$ cat src/rtl/rvee_fetch.sv
// Instruction fetch stage: issues in-order pipelined imem fetches for the pcgen stream,
// pairs responses with their PCs and hands {pc, insn} to decode; squashes on redirect.
module rvee_fetch #(
  parameter int XLEN  = 32,
  parameter int DEPTH = 4
) (
  input  logic            clk,
  input  logic            rst,
  input  logic [XLEN-1:0] pc,
  input  logic            pc_valid,
  output logic            pc_ready,
  input  logic            jmp,
  output logic            imem_req,
  output logic [XLEN-1:0] imem_addr,
  input  logic            imem_gnt,
  input  logic            imem_rvalid,
  input  logic [XLEN-1:0] imem_rdata,
  output logic            insn_valid,
  input  logic            insn_ready,
  output logic [XLEN-1:0] insn,
  output logic [XLEN-1:0] insn_pc
);

  localparam int AW = $clog2(DEPTH);
  localparam int CW = AW + 1;
  localparam logic [CW:0] DEPTH_C = DEPTH[CW:0];

  logic [CW-1:0]   pc_wr_q, pc_wr_d, pc_rd_q, pc_rd_d;
  logic [CW-1:0]   resp_wr_q, resp_wr_d, resp_rd_q, resp_rd_d;
  logic [CW-1:0]   outst_q, outst_d, disc_q, disc_d;
  logic [XLEN-1:0] pc_mem_q [DEPTH];
  logic [XLEN-1:0] pc_mem_d [DEPTH];
  logic [XLEN-1:0] rpc_mem_q [DEPTH];
  logic [XLEN-1:0] rpc_mem_d [DEPTH];
  logic [XLEN-1:0] rins_mem_q [DEPTH];
  logic [XLEN-1:0] rins_mem_d [DEPTH];

  logic [CW-1:0] resp_cnt;
  logic [CW:0]   cnt;
  logic          credit_ok, rvalid_eff, resp_push, resp_pop;

  always_comb begin
    resp_cnt   = resp_wr_q - resp_rd_q;
    cnt        = {1'b0, outst_q} + {1'b0, resp_cnt};
    credit_ok  = cnt < DEPTH_C;
    imem_req   = pc_valid & credit_ok & ~rst;
    pc_ready   = imem_req & imem_gnt;
    imem_addr  = {pc[XLEN-1:2], 2'b00};
    // A response with nothing outstanding is a bus protocol error and is ignored.
    rvalid_eff = imem_rvalid & (outst_q != '0);
    resp_push  = rvalid_eff & (disc_q == '0) & ~jmp;
    insn_valid = resp_wr_q != resp_rd_q;
    resp_pop   = insn_valid & insn_ready & ~jmp;
    insn       = rins_mem_q[resp_rd_q[AW-1:0]];
    insn_pc    = rpc_mem_q[resp_rd_q[AW-1:0]];
  end

  always_comb begin
    pc_wr_d    = pc_wr_q;
    pc_rd_d    = pc_rd_q;
    pc_mem_d   = pc_mem_q;
    resp_wr_d  = resp_wr_q;
    resp_rd_d  = resp_rd_q;
    rpc_mem_d  = rpc_mem_q;
    rins_mem_d = rins_mem_q;
    outst_d    = outst_q + CW'(pc_ready) - CW'(rvalid_eff);
    disc_d     = disc_q;

    if (pc_ready) begin
      pc_mem_d[pc_wr_q[AW-1:0]] = pc;
      pc_wr_d = pc_wr_q + 1'b1;
    end
    if (rvalid_eff) pc_rd_d = pc_rd_q + 1'b1;

    // Outstanding already counts pending discards, so after a redirect every request
    // still in flight (minus the one returning now) is to be dropped.
    if (jmp)
      disc_d = outst_q - CW'(rvalid_eff);
    else if (rvalid_eff && disc_q != '0)
      disc_d = disc_q - 1'b1;

    if (jmp) begin
      resp_rd_d = resp_wr_q;
    end else begin
      if (resp_push) begin
        rpc_mem_d[resp_wr_q[AW-1:0]]  = pc_mem_q[pc_rd_q[AW-1:0]];
        rins_mem_d[resp_wr_q[AW-1:0]] = imem_rdata;
        resp_wr_d = resp_wr_q + 1'b1;
      end
      if (resp_pop) resp_rd_d = resp_rd_q + 1'b1;
    end
  end

  always_ff @(posedge clk) begin
    if (rst) begin
      pc_wr_q    <= '0;
      pc_rd_q    <= '0;
      resp_wr_q  <= '0;
      resp_rd_q  <= '0;
      outst_q    <= '0;
      disc_q     <= '0;
      pc_mem_q   <= '{default: '0};
      rpc_mem_q  <= '{default: '0};
      rins_mem_q <= '{default: '0};
    end else begin
      pc_wr_q    <= pc_wr_d;
      pc_rd_q    <= pc_rd_d;
      resp_wr_q  <= resp_wr_d;
      resp_rd_q  <= resp_rd_d;
      outst_q    <= outst_d;
      disc_q     <= disc_d;
      pc_mem_q   <= pc_mem_d;
      rpc_mem_q  <= rpc_mem_d;
      rins_mem_q <= rins_mem_d;
    end
  end

endmodule

$ cat config.mk
export PLATFORM = asap7
export DESIGN_NAME = rvee_fetch
export DESIGN_NICKNAME = d
export VERILOG_FILES = /design/src/rtl/rvee_fetch.sv
export SDC_FILE = /design/constraint.sdc
export NUM_CORES = 1
export LEC_CHECK = 0
export ABC_CLOCK_PERIOD_IN_PS = 790
export BUFFER_PORTS_ARGS = -buffer_cell BUFx2_ASAP7_75t_R
export CORE_AREA = 1 1 26.1 26.3
export CORNER = WC
export CTS_CLUSTER_DIAMETER = 8
export DETAILED_ROUTE_END_ITERATION = 10
export DIE_AREA = 0 0 27.1 27.3
export PLACE_DENSITY = 0.7
export SLEW_MARGIN = 0
export SYNTH_ARGS = -nofsm -noshare
export SYNTH_HDL_FRONTEND = slang
export SYNTH_SLANG_ARGS = --single-unit
$ cat constraint.sdc
# times in ps, capacitances in fF
create_clock -name clk -period 790 [get_ports clk]
set_clock_uncertainty 10 [all_clocks]
set_input_delay 39.5 -clock clk [delete_from_list [all_inputs] [get_ports clk]]
set_output_delay 39.5 -clock clk [all_outputs]
set_load 0.5 [all_outputs]
# [Yosys cells after proc, flatten, opt, wreduce, memory -nomap -nowiden]
# Index checks and enable logic that the tools add are counted.
[totals] inputBits=71 regBits=402 output_inout_bits=99 word_cells=79 mem_count=0 mem_bits_ro=0 latch_bits=0 mem_bits_rw=0
[op_classes] shifts=0 n_mul=0 div=0 bitwise_logic=14 add_sub_neg=10 eq_ne=1 n_lt_le_gt_ge=7 n_reduce_logical=9 mux=20
[ops] operator="$bwmux 128" count=3
[ops] operator="$mux 32" count=8
[ops] operator="$bmux 32 s2" count=3
[ops] operator="$demux 32 s2" count=2
[ops] operator="$add 3x1->3 const B" count=4
[ops] operator="$ge 3x3->1 const B" count=4
[ops] operator="$mux 3" count=4
[ops] operator="$not 2->3" count=4
[ops] operator="$and 1x1->1" count=8
[ops] operator="$lt 3x1->1 const B" count=2
[ops] operator="$reduce_bool 3->1" count=2
[ops] operator="$sub 3x1->3" count=2
[ops] operator="$add 3x3->4" count=1
[ops] operator="$lt 4x3->1 const B" count=1
[ops] operator="$reduce_bool 2->1" count=2
[ops] operator="$add 3x1->3" count=1
[ops] operator="$logic_and 1x1->1" count=3
[ops] operator="$logic_not 3->1" count=1
[ops] operator="$ne 3x3->1" count=1
[ops] operator="$sub 3x1->3 const B" count=1
[ops] operator="$sub 3x3->3" count=1
[ops] operator="$not 1->1" count=2
[ops] operator="$reduce_and 2->1" count=1

# [Logic depth before layout (Yosys ltp)]
# Gate-level depths: netlist of the first run.
[logic_depth] ltp_word=8 depth_mapped=11 depth_no_buf=8

# [Worst setup path after synthesis of the first run]
# Ideal clock, no wire load.
[synth_path] path_kind="flip-flop to flip-flop" startpoint="reg resp_rd_q[0]" endpoint="reg pc_wr_q[0]" path_slack_ps=183.4 required_time_ps=751.5 t_arrival_ps=568.1 period_less_slack_ps=606.6 path_stages_with_launch=12 setup_time_ps=28.5 path_buffers=3 cell_sequence="DFFHQNx1 INVx1 BUFx2 NAND2x1 FAx1 INVx1 AO22x1 AOI21x1 AND3x1 BUFx3 BUFx2 OA21x2"
[synth_between] elab_chain_cells=6
[synth_lines] item="start: declaration" line_no="29" rtl="logic [CW-1:0] resp_wr_q, resp_wr_d, resp_rd_q, resp_rd_d;"
[synth_lines] item="start signal: assignment" line_no="109" rtl="resp_rd_q <= resp_rd_d;"
[synth_lines] item="$sub 3x3->3" line_no="43" rtl="resp_cnt = resp_wr_q - resp_rd_q;"
[synth_lines] item="$add 3x3->4" line_no="44" rtl="cnt = {1'b0, outst_q} + {1'b0, resp_cnt};"
[synth_lines] item="$lt 4x3->1" line_no="45" rtl="credit_ok = cnt < DEPTH_C;"
[synth_lines] item="$and 1x1->1 (2 in a row)" line_no="46" rtl="imem_req = pc_valid & credit_ok & ~rst;"
[synth_lines] item="$and 1x1->1" line_no="47" rtl="pc_ready = imem_req & imem_gnt;"
[synth_lines] item="end signal: assignment" line_no="106" rtl="pc_wr_q <= pc_wr_d;"
[synth_lines] item="end: declaration" line_no="28" rtl="logic [CW-1:0] pc_wr_q, pc_wr_d, pc_rd_q, pc_rd_d;"
# Every way passes these cells.
# A chain may end at the register's enable or synchronous reset.

# [Worst setup path in the final report of the first run]
[layout_path] startpoint="reg resp_rd_q[1]" endpoint="reg pc_mem_q[103] (netlist name)"
[layout_between] elab_chain_cells=6
[layout_lines] item="$sub 3x3->3" line_no="43"
[layout_lines] item="$add 3x3->4" line_no="44"
[layout_lines] item="$lt 4x3->1" line_no="45"
[layout_lines] item="$and 1x1->1 (2 in a row)" line_no="46"
[layout_lines] item="$and 1x1->1" line_no="47"
[layout_lines] item="end signal: assignment" line_no="112" rtl="pc_mem_q <= pc_mem_d;"
[layout_lines] item="end: declaration" line_no="31" rtl="logic [XLEN-1:0] pc_mem_q [DEPTH];"
# Every way passes these cells.

==> run metrics, run 1 <==
clock group share of total power a little over two fifths; WL final 6150 µm; # diodes 0; worst-skew pair later-pin latency roughly 150 ps; share of the synthesized area in the top cell type approximately 37%; reg-to-reg slack, setup roughly 100 ps; failing checks max-slew violations; crit path capture type register; max cap viols 0; Avg Cell Area, Syn about 0.13 µm²; Flop pwr share 49.3%; Mapped Cells ~2500; Synth-to-Final Area Change 4.21%; post-CTS resize count 0; fin nets between 2000 and 3000; RR Endpoint pc_mem_q[103]$_SDFFE_PP0P_; total grt overflow 0; count leader, synth DFFHQNx1; sw power 0.233 mW; Worst Setup Start Kind register; Ys Warns 1; Vias/cell between 7 and 8; Slew @ Worst Pin ~340 ps; CTS H-Tree Depth 1; Tcrit/Tclk final between 80% and 90%; reg-to-reg critical path startpoint resp_rd_q[1]$_SDFFE_PP0P_; vias in the first global route about 19000; Initial Utilization 49.6%; sw frac between 20% and 30%; pin count of the biggest net entering global routing approximately 120; Worst path max stage delay ~150 ps; P_int between 0.7 and 0.8 mW; Synth top cells by count DFFHQNx1, OA211x2, BUFx2; first-pass GRT wire length 9490 µm; Slew headroom -7.10%; RSZ-0062 raised after global routing no; via count roughly 21000; post-synthesis register bit count 400; Clock Tree Root BUFx8; Post-DP HPWL around 3700 µm; Multi-input gate area approximately 140 µm²; Initial DRC Count 450; Hold Crit Start pc_valid; Setup Total Neg Slack 0 ps; Final min period between 600 and 700 ps; Total GRT Usage roughly a tenth; CTS tree done; Worst Setup EP pc_mem_q[103]$_SDFFE_PP0P_; Die H ~27 µm; CTS Buf Count 29; LEAKAGE approximately 4500 nW; CP required about 900 ps; combinational power share between 7 and 8%; Worst EP arrival just over 800 ps; CP Cell Sequence FAx1 > INVx1 > AO22x1 > AOI21x1 > AND3x1 > BUFx6f > AOI221x1 > BUFx2; slowest stage cell, crit path DFFHQNx3; Crit Path Max Fanout 39; chip width roughly 27 µm; Core Footprint 629 µm²; critical path class register to register; worst reg2reg path depth 8; clk sinks 400; total die area about 740 µm²; WL per Instance between 2 and 2.5 µm; I/O Buffers ~170; register clock-pin slew on the reported worst setup and hold paths around 22 ps; Synth Flop Type DFFHQNx1; gpl congestion between 0.5 and 0.6; clk buf depth 3; status finished with violations; layout cell share with drive strength beyond 1 around two fifths; Max VDD drop a little under 2 mV; Setup Viol. Count Final 0; Post-synth ARST share 0%; Reg area between 100 and 150 µm²; worst min-delay path category input port to register; # DRC 0; Antenna Nets Post-Route 0; Final Hold Vio Count 0; DR pass1 iterations 4; cell total after placement 2347; Highest Clock Rate around 1400 MHz; Seq/Total Area, Yosys between 30% and 40%; fin. max-slew vios 44; CP Launch Point resp_rd_q[1]$_SDFFE_PP0P_; site row count a little over 90; library cells used by synthesis 34; PD cells slightly above 3000 nW/µm²; # fillers about 2900; I/O pin cnt 170; Synth area leader DFFHQNx1; Cell Area, Synth 312 µm²; Cell Count, Final, Fillers Out 2679; top post-synthesis cells by area DFFHQNx1, OA211x2, NAND2x1, AOI221x1, BUFx2
-- area by class of cell --
| class | count | area share [%] |
|---|---|---|
| clock buffers | 42 | 3.29 |
| clock inverters | 12 | 0.848 |
| inverters | 271 | 3.68 |
| multi-input cells | 1283 | 43.2 |
| flip-flops and latches | 400 | 35.9 |
| well taps | 186 | 1.67 |
| tie cells | 2 | 0.0269 |
| repair buffers | 483 | 11.4 |
-- per-stage QoR --
| stage | hold WS [ps] | setup slack [ps] | power, mW | util, % | area (µm²) |
|---|---|---|---|---|---|
| 3_3_place_gp | 74.0 | 161 | 0.562 | 46.2 | 291 |
| 6_report | 7.93 | 100 | 0.985 | 51.7 | 325 |
| 5_1_grt | 9.24 | 88.0 | 1.00 | 51.7 | 325 |
| 3_5_place_dp | 74.7 | 147 | 0.563 | 46.2 | 291 |
| 4_1_cts | 0.264 | 85.2 | 0.987 | 51.5 | 324 |
| 2_1_floorplan | 55.2 | 183 | 0.551 | - | 312 |
-- cell families after synthesis --
group                      share of synthesized area, %
other                                            0.0140
xor gates and xnor gates                          0.411
adders and majority gates                        0.0655
AOI/OAI and AO/OA                                  28.0
DFF                                                37.4
and+or+nand+nor                                    16.5
buffers and inverters                              17.6
-- how the worst min path moves through the flow --
stage	endpoint	slack [ps]	cells after the start
floorplan	pc_mem_q[29]$_SDFFE_PP0P_	55	2
global placement	pc_mem_q[56]$_SDFFE_PP0P_	74	1
detailed placement	pc_mem_q[53]$_SDFFE_PP0P_	75	1
CTS	outst_q[1]$_SDFF_PP0_	0.3	5
global route	pc_wr_q[1]$_SDFFE_PP0P_	9	5
finish	outst_q[1]$_SDFF_PP0_	8	5
-- state kept, by name, summed over array words and instances (netlist names) --
signal and cells:
pc_wr_q 2, pc_mem_q 128, disc_q 3, rpc_mem_q 128
pc_rd_q 2, resp_wr_q 3, outst_q 3, resp_rd_q 3
rins_mem_q 128
-- what timing repair did --
| item | 4_1_cts | 5_1_grt |
|---|---|---|
| hold buffers | 277 | 0 |
| setup buffers | 0 | 0 |
| hold endpoints to repair | 267 | 0 |
| setup endpoints to repair | 5 | 0 |
-- layout by cell type, fill, tap and decap left out, drive strengths merged --
cell	count
BUF	525
DFFHQN	400
OA211	387
NAND2	328
INV	277
AO21	167
NOR2	167
AOI221	128
OR3	41
AND3	16
AND2	10
AOI21	6
OR4	6
CKINVDC	6
XOR2	5
OR2	4
OR5	3
OA21	3
XNOR2	3
NAND3	2
AND4	2
TIELO	2
NOR3	1
AO22	1
AO31	1
OAI21	1
FA	1
-- per-layer routing --
metal	up-vias	routed length [µm]	track usage, %
M7	-	0	0
M5	0	137	1.44
M6	0	0	0
M3	1078	3030	20.0
M4	147	554	1.91
M1	8064	-	-
M2	11500	2430	23.3
-- worst max-delay path: cells and delay by family (launching register included) --
family / cells / cell delay, ps
AO/OA/AOI/OAI: 3 / 139
adder cells (fa/ha/maj): 1 / 114
buffers and inverters: 3 / 152
flip-flops: 1 / 148
AND/OR/NAND/NOR: 1 / 94
-- power by group through the flow --
stage	logic, mW	registers, mW	clock network, mW
after global routing	0.0810	0.485	0.439
after global placement	0.0610	0.501	0
after CTS	0.0770	0.485	0.424
after floorplan	0.0505	0.500	0
after detailed placement	0.0617	0.501	0
final	0.0773	0.485	0.422
Power figures use the tool's default switching activity.
==> inputs of run 2 (changes only) <==
--- a/config.mk
+++ b/config.mk
@@ -5,13 +5,14 @@
 export SDC_FILE = /design/constraint.sdc
 export NUM_CORES = 1
 export LEC_CHECK = 0
+export ABC_AREA = 1
 export ABC_CLOCK_PERIOD_IN_PS = 790
 export BUFFER_PORTS_ARGS = -buffer_cell BUFx2_ASAP7_75t_R
-export CORE_AREA = 1 1 26.1 26.3
+export CORE_AREA = 1 1 25.8 26
 export CORNER = WC
 export CTS_CLUSTER_DIAMETER = 8
 export DETAILED_ROUTE_END_ITERATION = 10
-export DIE_AREA = 0 0 27.1 27.3
+export DIE_AREA = 0 0 26.8 27
 export PLACE_DENSITY = 0.7
 export SLEW_MARGIN = 0
 export SYNTH_ARGS = -nofsm -noshare
==> run 2 against run 1 <==
Effect of this change: the run ends with negative hold slack unresolved; fmax is 6.7% lower; worst hold slack lost 8.4 ps; critical path type unchanged; highest routed layer unchanged; global-route usage increased by 1.3 points; combinational power grew to 2.5 times the previous value; first-iteration DRC count down 18%; largest power group unchanged; flip-flop and latch count stayed put.
==> run metrics, run 2 <==
status finished with violations; failing checks negative hold slack; clock group share of total power 38.5% (-4.4 points); total die area 724 µm² (-2.2%); WL final 6680 µm (+8.6%); Max VDD drop 1.83 mV (-5.5%); Ys Warns 1 (unchanged); pin count of the biggest net entering global routing 87 (-29%); Hold Slack -0.459 ps (-8.39 ps); fin. max-slew vios 0 (-100%); P_int 0.815 mW (+9.1%); Multi-input gate area 153 µm² (+8.8%); # fillers 3020 (+3.1%); Synth top cells by count DFFHQNx1, INVx1, AOI21x1; RR Endpoint pc_mem_q[105]$_SDFFE_PP0P_; WL M4 580 µm (+4.7%); Tcrit/Tclk final 93.6% (+6.3 points); # DRC 0 (unchanged); site row count 92 (-1.1%); Reg area 117 µm² (about the same); Total GRT Usage 10.9% (+1.3 points); Synth area leader DFFHQNx1; Worst Setup Start Kind register; Worst EP arrival 836 ps (+26 ps); Post-DP HPWL 3920 µm (+7.3%); Final Hold Vio Count 3 (+3); worst-skew pair later-pin latency 147 ps (about the same); Crit Path Max Fanout 67 (+72%); Final min period 739 ps (+49.5 ps); PD cells 3290 nW/µm² (+8.7%); max cap viols 0 (unchanged); via count 21800 (+4.9%); Antenna Nets Post-Route 0 (unchanged); Core Footprint 614 µm² (-2.4%); reg-to-reg slack, setup 51 ps (-50 ps); Highest Clock Rate 1350 MHz (-6.7%); DR pass1 iterations 6 (+2); Hold EP pc_mem_q[21]$_SDFFE_PP0P_; register clock-pin slew on the reported worst setup and hold paths 25 ps (+3 ps); WL per Instance 2.36 µm (+2.7%); top post-synthesis cells by area DFFHQNx1, AOI21x1, OA21x2, AO21x1, NAND3x1; total grt overflow 0 (unchanged); worst reg2reg path depth 10 (+2); commonest non-fill, non-tap cell in the layout BUFx2; post-synthesis register bit count 400 (unchanged); reg-to-reg critical path startpoint resp_rd_q[0]$_SDFFE_PP0P_; sw power 0.309 mW (+32%); clk sinks 400 (unchanged); CP required 887 ps (-24 ps); Mapped Cells 2356 (-4.0%); Initial DRC Count 370 (-18%); I/O Buffers 167 (unchanged); CTS tree done; vias in the first global route 20500 (+8.0%); Top Registers pc_mem_q: 128 flops, rins_mem_q: 128 flops, rpc_mem_q: 128 flops; Post-synth ARST share 0% (unchanged); Seq/Total Area, Yosys 38.3% (+0.85 points); # diodes 0 (unchanged); share of the synthesized area in the top cell type 38.3% (+0.85 points); layout cell share with drive strength beyond 1 32.4% (-6.2 points); library cells used by synthesis 29 (-15%); Initial Utilization 49.6% (+0.070 points); critical path class register to register; RSZ-0062 raised after global routing no; Slew @ Worst Pin 285 ps (-57.2 ps); sw frac 27.4% (+3.7 points); Flop pwr share 44.1% (-5.2 points); Vias/cell 7.69 (-0.76%); Setup Total Neg Slack 0 ps (unchanged); CTS H-Tree Depth 1 (unchanged); fin nets 2698 (+6.1%); Die H 27 µm (-1.1%); LEAKAGE 4320 nW (-3.5%); Hold Path Stages 5 (unchanged); Clock Tree Root BUFx8; Hold Crit Start pc[21]; DRT M2 WL 2610 µm (+7.6%); Slew headroom 10.8% (+18 points); clk buf depth 3 (unchanged); CTS Buf Count 29 (unchanged); gpl congestion 0.541 (+0.20%); count leader, synth DFFHQNx1; combinational power share 17.4% (+9.5 points); M3 wire length 3350 µm (+11%); worst min-delay path category input port to register; crit path capture type register; most frequent cells in the layout BUFx2, DFFHQNx1, INVx1; I/O pin cnt 170 (unchanged); Avg Cell Area, Syn 0.129 µm² (+1.8%); Synth-to-Final Area Change 12.3%; Synth Flop Type DFFHQNx1; first-pass GRT wire length 10500 µm (+11%); chip width 26.8 µm (-1.1%); Cell Area, Synth 305 µm² (-2.2%); Setup Viol. Count Final 0 (unchanged)
[run 2: changes by cell type after synthesis, moves of 90 or more]
cell / delta
BUFx2: -93
OA211x2: -387
NOR2x1: -90
AOI21x1: +313
NAND3x1: +130
OAI21x1: +145
OA21x2: +248
AOI221x1: -127
NAND2x1: -289
[run 2: logic make-up after synthesis]
family,after synthesis,share of synthesized area [%]
xor+xnor,7,0.373
flops,400,38.3
simple gates,261,10.8
compound gates,1074,38.9
buf+inv,612,11.7
fa+ha+maj,1,0.0669
other cells,1,0.0143
[run 2: worst max-delay path by stage]
stage	startpoint	endpoint	slack, ps	cells past startpoint
detailed placement	resp_rd_q[0]$_SDFFE_PP0P_	pc_mem_q[75]$_SDFFE_PP0P_	116	9
CTS	resp_rd_q[0]$_SDFFE_PP0P_	insn_pc[26]	59	5
floorplan	resp_rd_q[0]$_SDFFE_PP0P_	pc_mem_q[65]$_SDFFE_PP0P_	241	10
finish	resp_rd_q[0]$_SDFFE_PP0P_	pc_mem_q[105]$_SDFFE_PP0P_	51	10
global placement	resp_rd_q[0]$_SDFFE_PP0P_	pc_mem_q[107]$_SDFFE_PP0P_	127	9
global route	resp_rd_q[0]$_SDFFE_PP0P_	pc_mem_q[69]$_SDFFE_PP0P_	34	10
[run 2: repair_timing]
item	4_1_cts	5_1_grt
hold endpoints to repair	287	0
endpoints found under the setup margin	1	0
resized for setup	0	0
hold buffers	302	0
setup buffers	1	0
[run 2: metal layers]
| layer | vias up | part of all wire, % | global-route usage (%) |
|---|---|---|---|
| M7 | - | 0 | 0 |
| M5 | 0 | 2.0 | 1.56 |
| M6 | 0 | 0 | 0 |
| M1 | 8398 | - | - |
| M4 | 146 | 8.7 | 1.62 |
| M2 | 12100 | 39 | 26.3 |
| M3 | 1124 | 50 | 23.3 |
[run 2: area by class of cell]
| type | instances | area share, % |
|---|---|---|
| Multi-Input combinational cell | 1343 | 44.6 |
| Sequential cell | 400 | 34.1 |
| Timing Repair Buffer | 513 | 11.3 |
| Inverter | 337 | 4.39 |
| Clock buffer | 38 | 3.14 |
| Tap cell | 184 | 1.57 |
| Clock inverter | 15 | 0.941 |
| Tie cell | 2 | 0.0255 |
[run 2: critical path, stage by stage (launching register included)]
cell and delay (ps):
DFFHQNx3 115, BUFx5 95, XOR2x1 65, NAND2x1 38
AOI21x1 39, NOR3x2 28, BUFx2 94, BUFx5 113
NAND3x1 24, BUFx2 38, AOI21x1 16
[run 2: power groups by stage]
stage	Sequential (mW)	Combinational [mW]	Clock, mW
2_1_floorplan	0.511	0.144	0
3_3_place_gp	0.513	0.176	0
3_5_place_dp	0.513	0.177	0
4_1_cts	0.497	0.196	0.438
5_1_grt	0.497	0.206	0.452
6_report	0.497	0.196	0.434
[run 2: metrics by stage]
step                      instance area [µm²]  total power [mW]  setup slack (ps)  utilization, %  instances
final                                     342              1.13              50.8            55.7       2832
after global routing                      342              1.16              33.6            55.7       2832
after CTS                                 342              1.13              59.2            55.7       2832
after detailed placement                  306             0.691               116            49.9       2476
after global placement                    306             0.689               127            49.9       2476
after floorplan                           305             0.655               241               -       2357
==> inputs of run 3 (changes only) <==
--- a/config.mk
+++ b/config.mk
@@ -13,7 +13,7 @@
 export CTS_CLUSTER_DIAMETER = 8
 export DETAILED_ROUTE_END_ITERATION = 10
 export DIE_AREA = 0 0 26.8 27
-export PLACE_DENSITY = 0.7
+export PLACE_DENSITY = 0.75
 export SLEW_MARGIN = 0
 export SYNTH_ARGS = -nofsm -noshare
 export SYNTH_HDL_FRONTEND = slang
==> run 3 against run 2 <==
Effect of this change: sequential share of layout area shrank 0.10 points; combinational power about the same; worst hold slack improved by 6.2 ps; utilization is 0.17 points higher; largest power group unchanged; register-to-register slack improved by 61 ps; the flow now finishes without violations; routed wire length shrank 0.63%; die area unchanged; non-clock buffer count increased by 5; clock power up 4%; final area grew 0.30%; critical path depth decreased by 5.
==> run metrics, run 3 (synthesized netlist as in run 2, its figures left out) <==
status completed; WL final 6640 µm (-0.63%); max cap viols 0 (unchanged); reg-to-reg critical path startpoint resp_rd_q[0]$_SDFFE_PP0P_; DRT M2 WL 2460 µm (-5.9%); gpl congestion 0.555 (+2.5%); CTS Buf Count 29 (unchanged); Hold EP pc_mem_q[127]$_SDFFE_PP0P_; Total GRT Usage 10.8% (-0.16 points); total grt overflow 0 (unchanged); clk sinks 400 (unchanged); clk buf depth 3 (unchanged); WL per Instance 2.34 µm (-0.80%); register clock-pin slew on the reported worst setup and hold paths 22 ps (-3 ps); Clock Tree Root BUFx8; Hold Path Stages 5 (unchanged); first-pass GRT wire length 10400 µm (-1.3%); most frequent cells in the layout BUFx2, DFFHQNx1, INVx1; # diodes 0 (unchanged); CP Cell Sequence BUFx3 > NOR2x2 > BUFx6f > AO221x1 > BUFx2; # DRC 0 (unchanged); Multi-input gate area 153 µm² (about the same); CTS H-Tree Depth 1 (unchanged); Core Footprint 614 µm² (unchanged); RSZ-0062 raised after global routing no; Synth-to-Final Area Change 12.6%; worst reg2reg path depth 10 (unchanged); I/O pin cnt 170 (unchanged); slowest stage cell, crit path BUFx3; worst-skew pair later-pin latency 149 ps (about the same); via count 22000 (+1.2%); Hold Crit Start pc[31]; worst min-delay path category input port to register; total die area 724 µm² (unchanged); pin count of the biggest net entering global routing 86 (-1.1%); Worst path max stage delay 132 ps (+16 ps); Max VDD drop 2.22 mV (+21%); CP required 741 ps (-146 ps); Final min period 766 ps (+26.4 ps); Reg area 117 µm² (unchanged); Worst EP arrival 716 ps (-120 ps); Top Registers pc_mem_q: 128 flops, rins_mem_q: 128 flops, rpc_mem_q: 128 flops; Antenna Nets Post-Route 0 (unchanged); crit path capture type output pin; Tcrit/Tclk final 96.9% (+3.3 points); critical path class register to output pin; reg-to-reg slack, setup 112 ps (+61 ps); Setup Viol. Count Final 0 (unchanged); # fillers 2897 (-4.1%); vias in the first global route 20600 (+0.58%); DR pass1 iterations 4 (-2); Final Hold Vio Count 0 (-3); Highest Clock Rate 1310 MHz (-3.5%); Post-DP HPWL 3930 µm (+0.33%); Crit Path Max Fanout 57 (-15%); Setup Total Neg Slack 0 ps (unchanged); M3 wire length 3410 µm (+1.8%); Initial DRC Count 353 (-4.6%); LEAKAGE 4340 nW (+0.59%); RR Endpoint pc_mem_q[44]$_SDFFE_PP0P_; Initial Utilization 49.6% (unchanged); site row count 92 (unchanged); PD cells 3330 nW/µm² (+1.1%); Slew @ Worst Pin 266 ps (-19.9 ps); Vias/cell 7.77 (+1.0%); CTS tree done; commonest non-fill, non-tap cell in the layout BUFx2; layout cell share with drive strength beyond 1 32.5% (+0.17 points); fin. max-slew vios 0 (unchanged); fin nets 2703 (+0.19%); Slew headroom 17.0% (+6.2 points); I/O Buffers 167 (unchanged); chip width 26.8 µm (unchanged); Final Power 1.14 mW (+1.4%); Die H 27 µm (unchanged); WL M4 638 µm (+10%); Worst Setup Start Kind register
==> run 3: final cells by class <==
| type | count | area share, % |
|---|---|---|
| inverters | 337 | 4.39 |
| clock inverters | 17 | 0.930 |
| tie cells | 2 | 0.0255 |
| multi-input cells | 1343 | 44.5 |
| clock buffers | 36 | 3.27 |
| repair buffers | 518 | 11.4 |
| well taps | 184 | 1.56 |
| flip-flops and latches | 400 | 34.0 |
==> run 3: repair_timing <==
item,4_1_cts,5_1_grt
pin swaps,0,1
gates cloned,0,0
endpoints found under the setup margin,53,28
hold endpoints to repair,291,0
hold buffers,302,0
setup buffers,0,5
resized for setup,3,1
==> run 3: per-layer routing <==
| layer | GRT usage, % | up-vias | share of wire [%] |
|---|---|---|---|
| M1 | - | 8408 | - |
| M2 | 25.0 | 12200 | 37 |
| M3 | 23.5 | 1279 | 51 |
| M4 | 2.07 | 142 | 9.6 |
| M5 | 1.34 | 0 | 1.9 |
| M6 | 0 | 0 | 0 |
| M7 | 0 | - | 0 |
==> run 3: critical path: cells and delay by family (launching register included) <==
| family | cells | cell delay (ps) |
|---|---|---|
| simple gates | 1 | 111 |
| compound gates | 1 | 68 |
| buf+inv | 3 | 247 |
| flops | 1 | 119 |
==> run 3: through the flow <==
stage	util [%]	area [µm²]	std cells	setup slack, ps	hold WS (ps)
final	55.9	343	2837	24.4	5.75
after global routing	55.9	343	2837	0.369	3.22
after floorplan	-	305	2357	241	39.8
after detailed placement	49.9	307	2477	123	67.0
after global placement	49.9	307	2477	126	66.4
after CTS	55.8	343	2832	1.02	0.899
==> run 3: power breakdown <==
part           internal, mW  switching, mW  total [mW]
combinational        0.0867          0.107       0.197
clock                 0.254          0.195       0.450
sequential            0.489        0.00711       0.497
total                 0.829          0.309        1.14
==> run 3: worst max path at each step <==
stage	from	end	slack, ps	cells past startpoint
after floorplan	resp_rd_q[0]$_SDFFE_PP0P_	pc_mem_q[65]$_SDFFE_PP0P_	241	10
after global placement	resp_rd_q[0]$_SDFFE_PP0P_	insn_pc[20]	126	5
after detailed placement	resp_rd_q[0]$_SDFFE_PP0P_	pc_mem_q[5]$_SDFFE_PP0P_	123	9
after CTS	resp_rd_q[0]$_SDFFE_PP0P_	pc_ready	1	7
after global routing	resp_rd_q[0]$_SDFFE_PP0P_	insn_pc[17]	0.4	5
final	resp_rd_q[0]$_SDFFE_PP0P_	insn_pc[20]	24	5
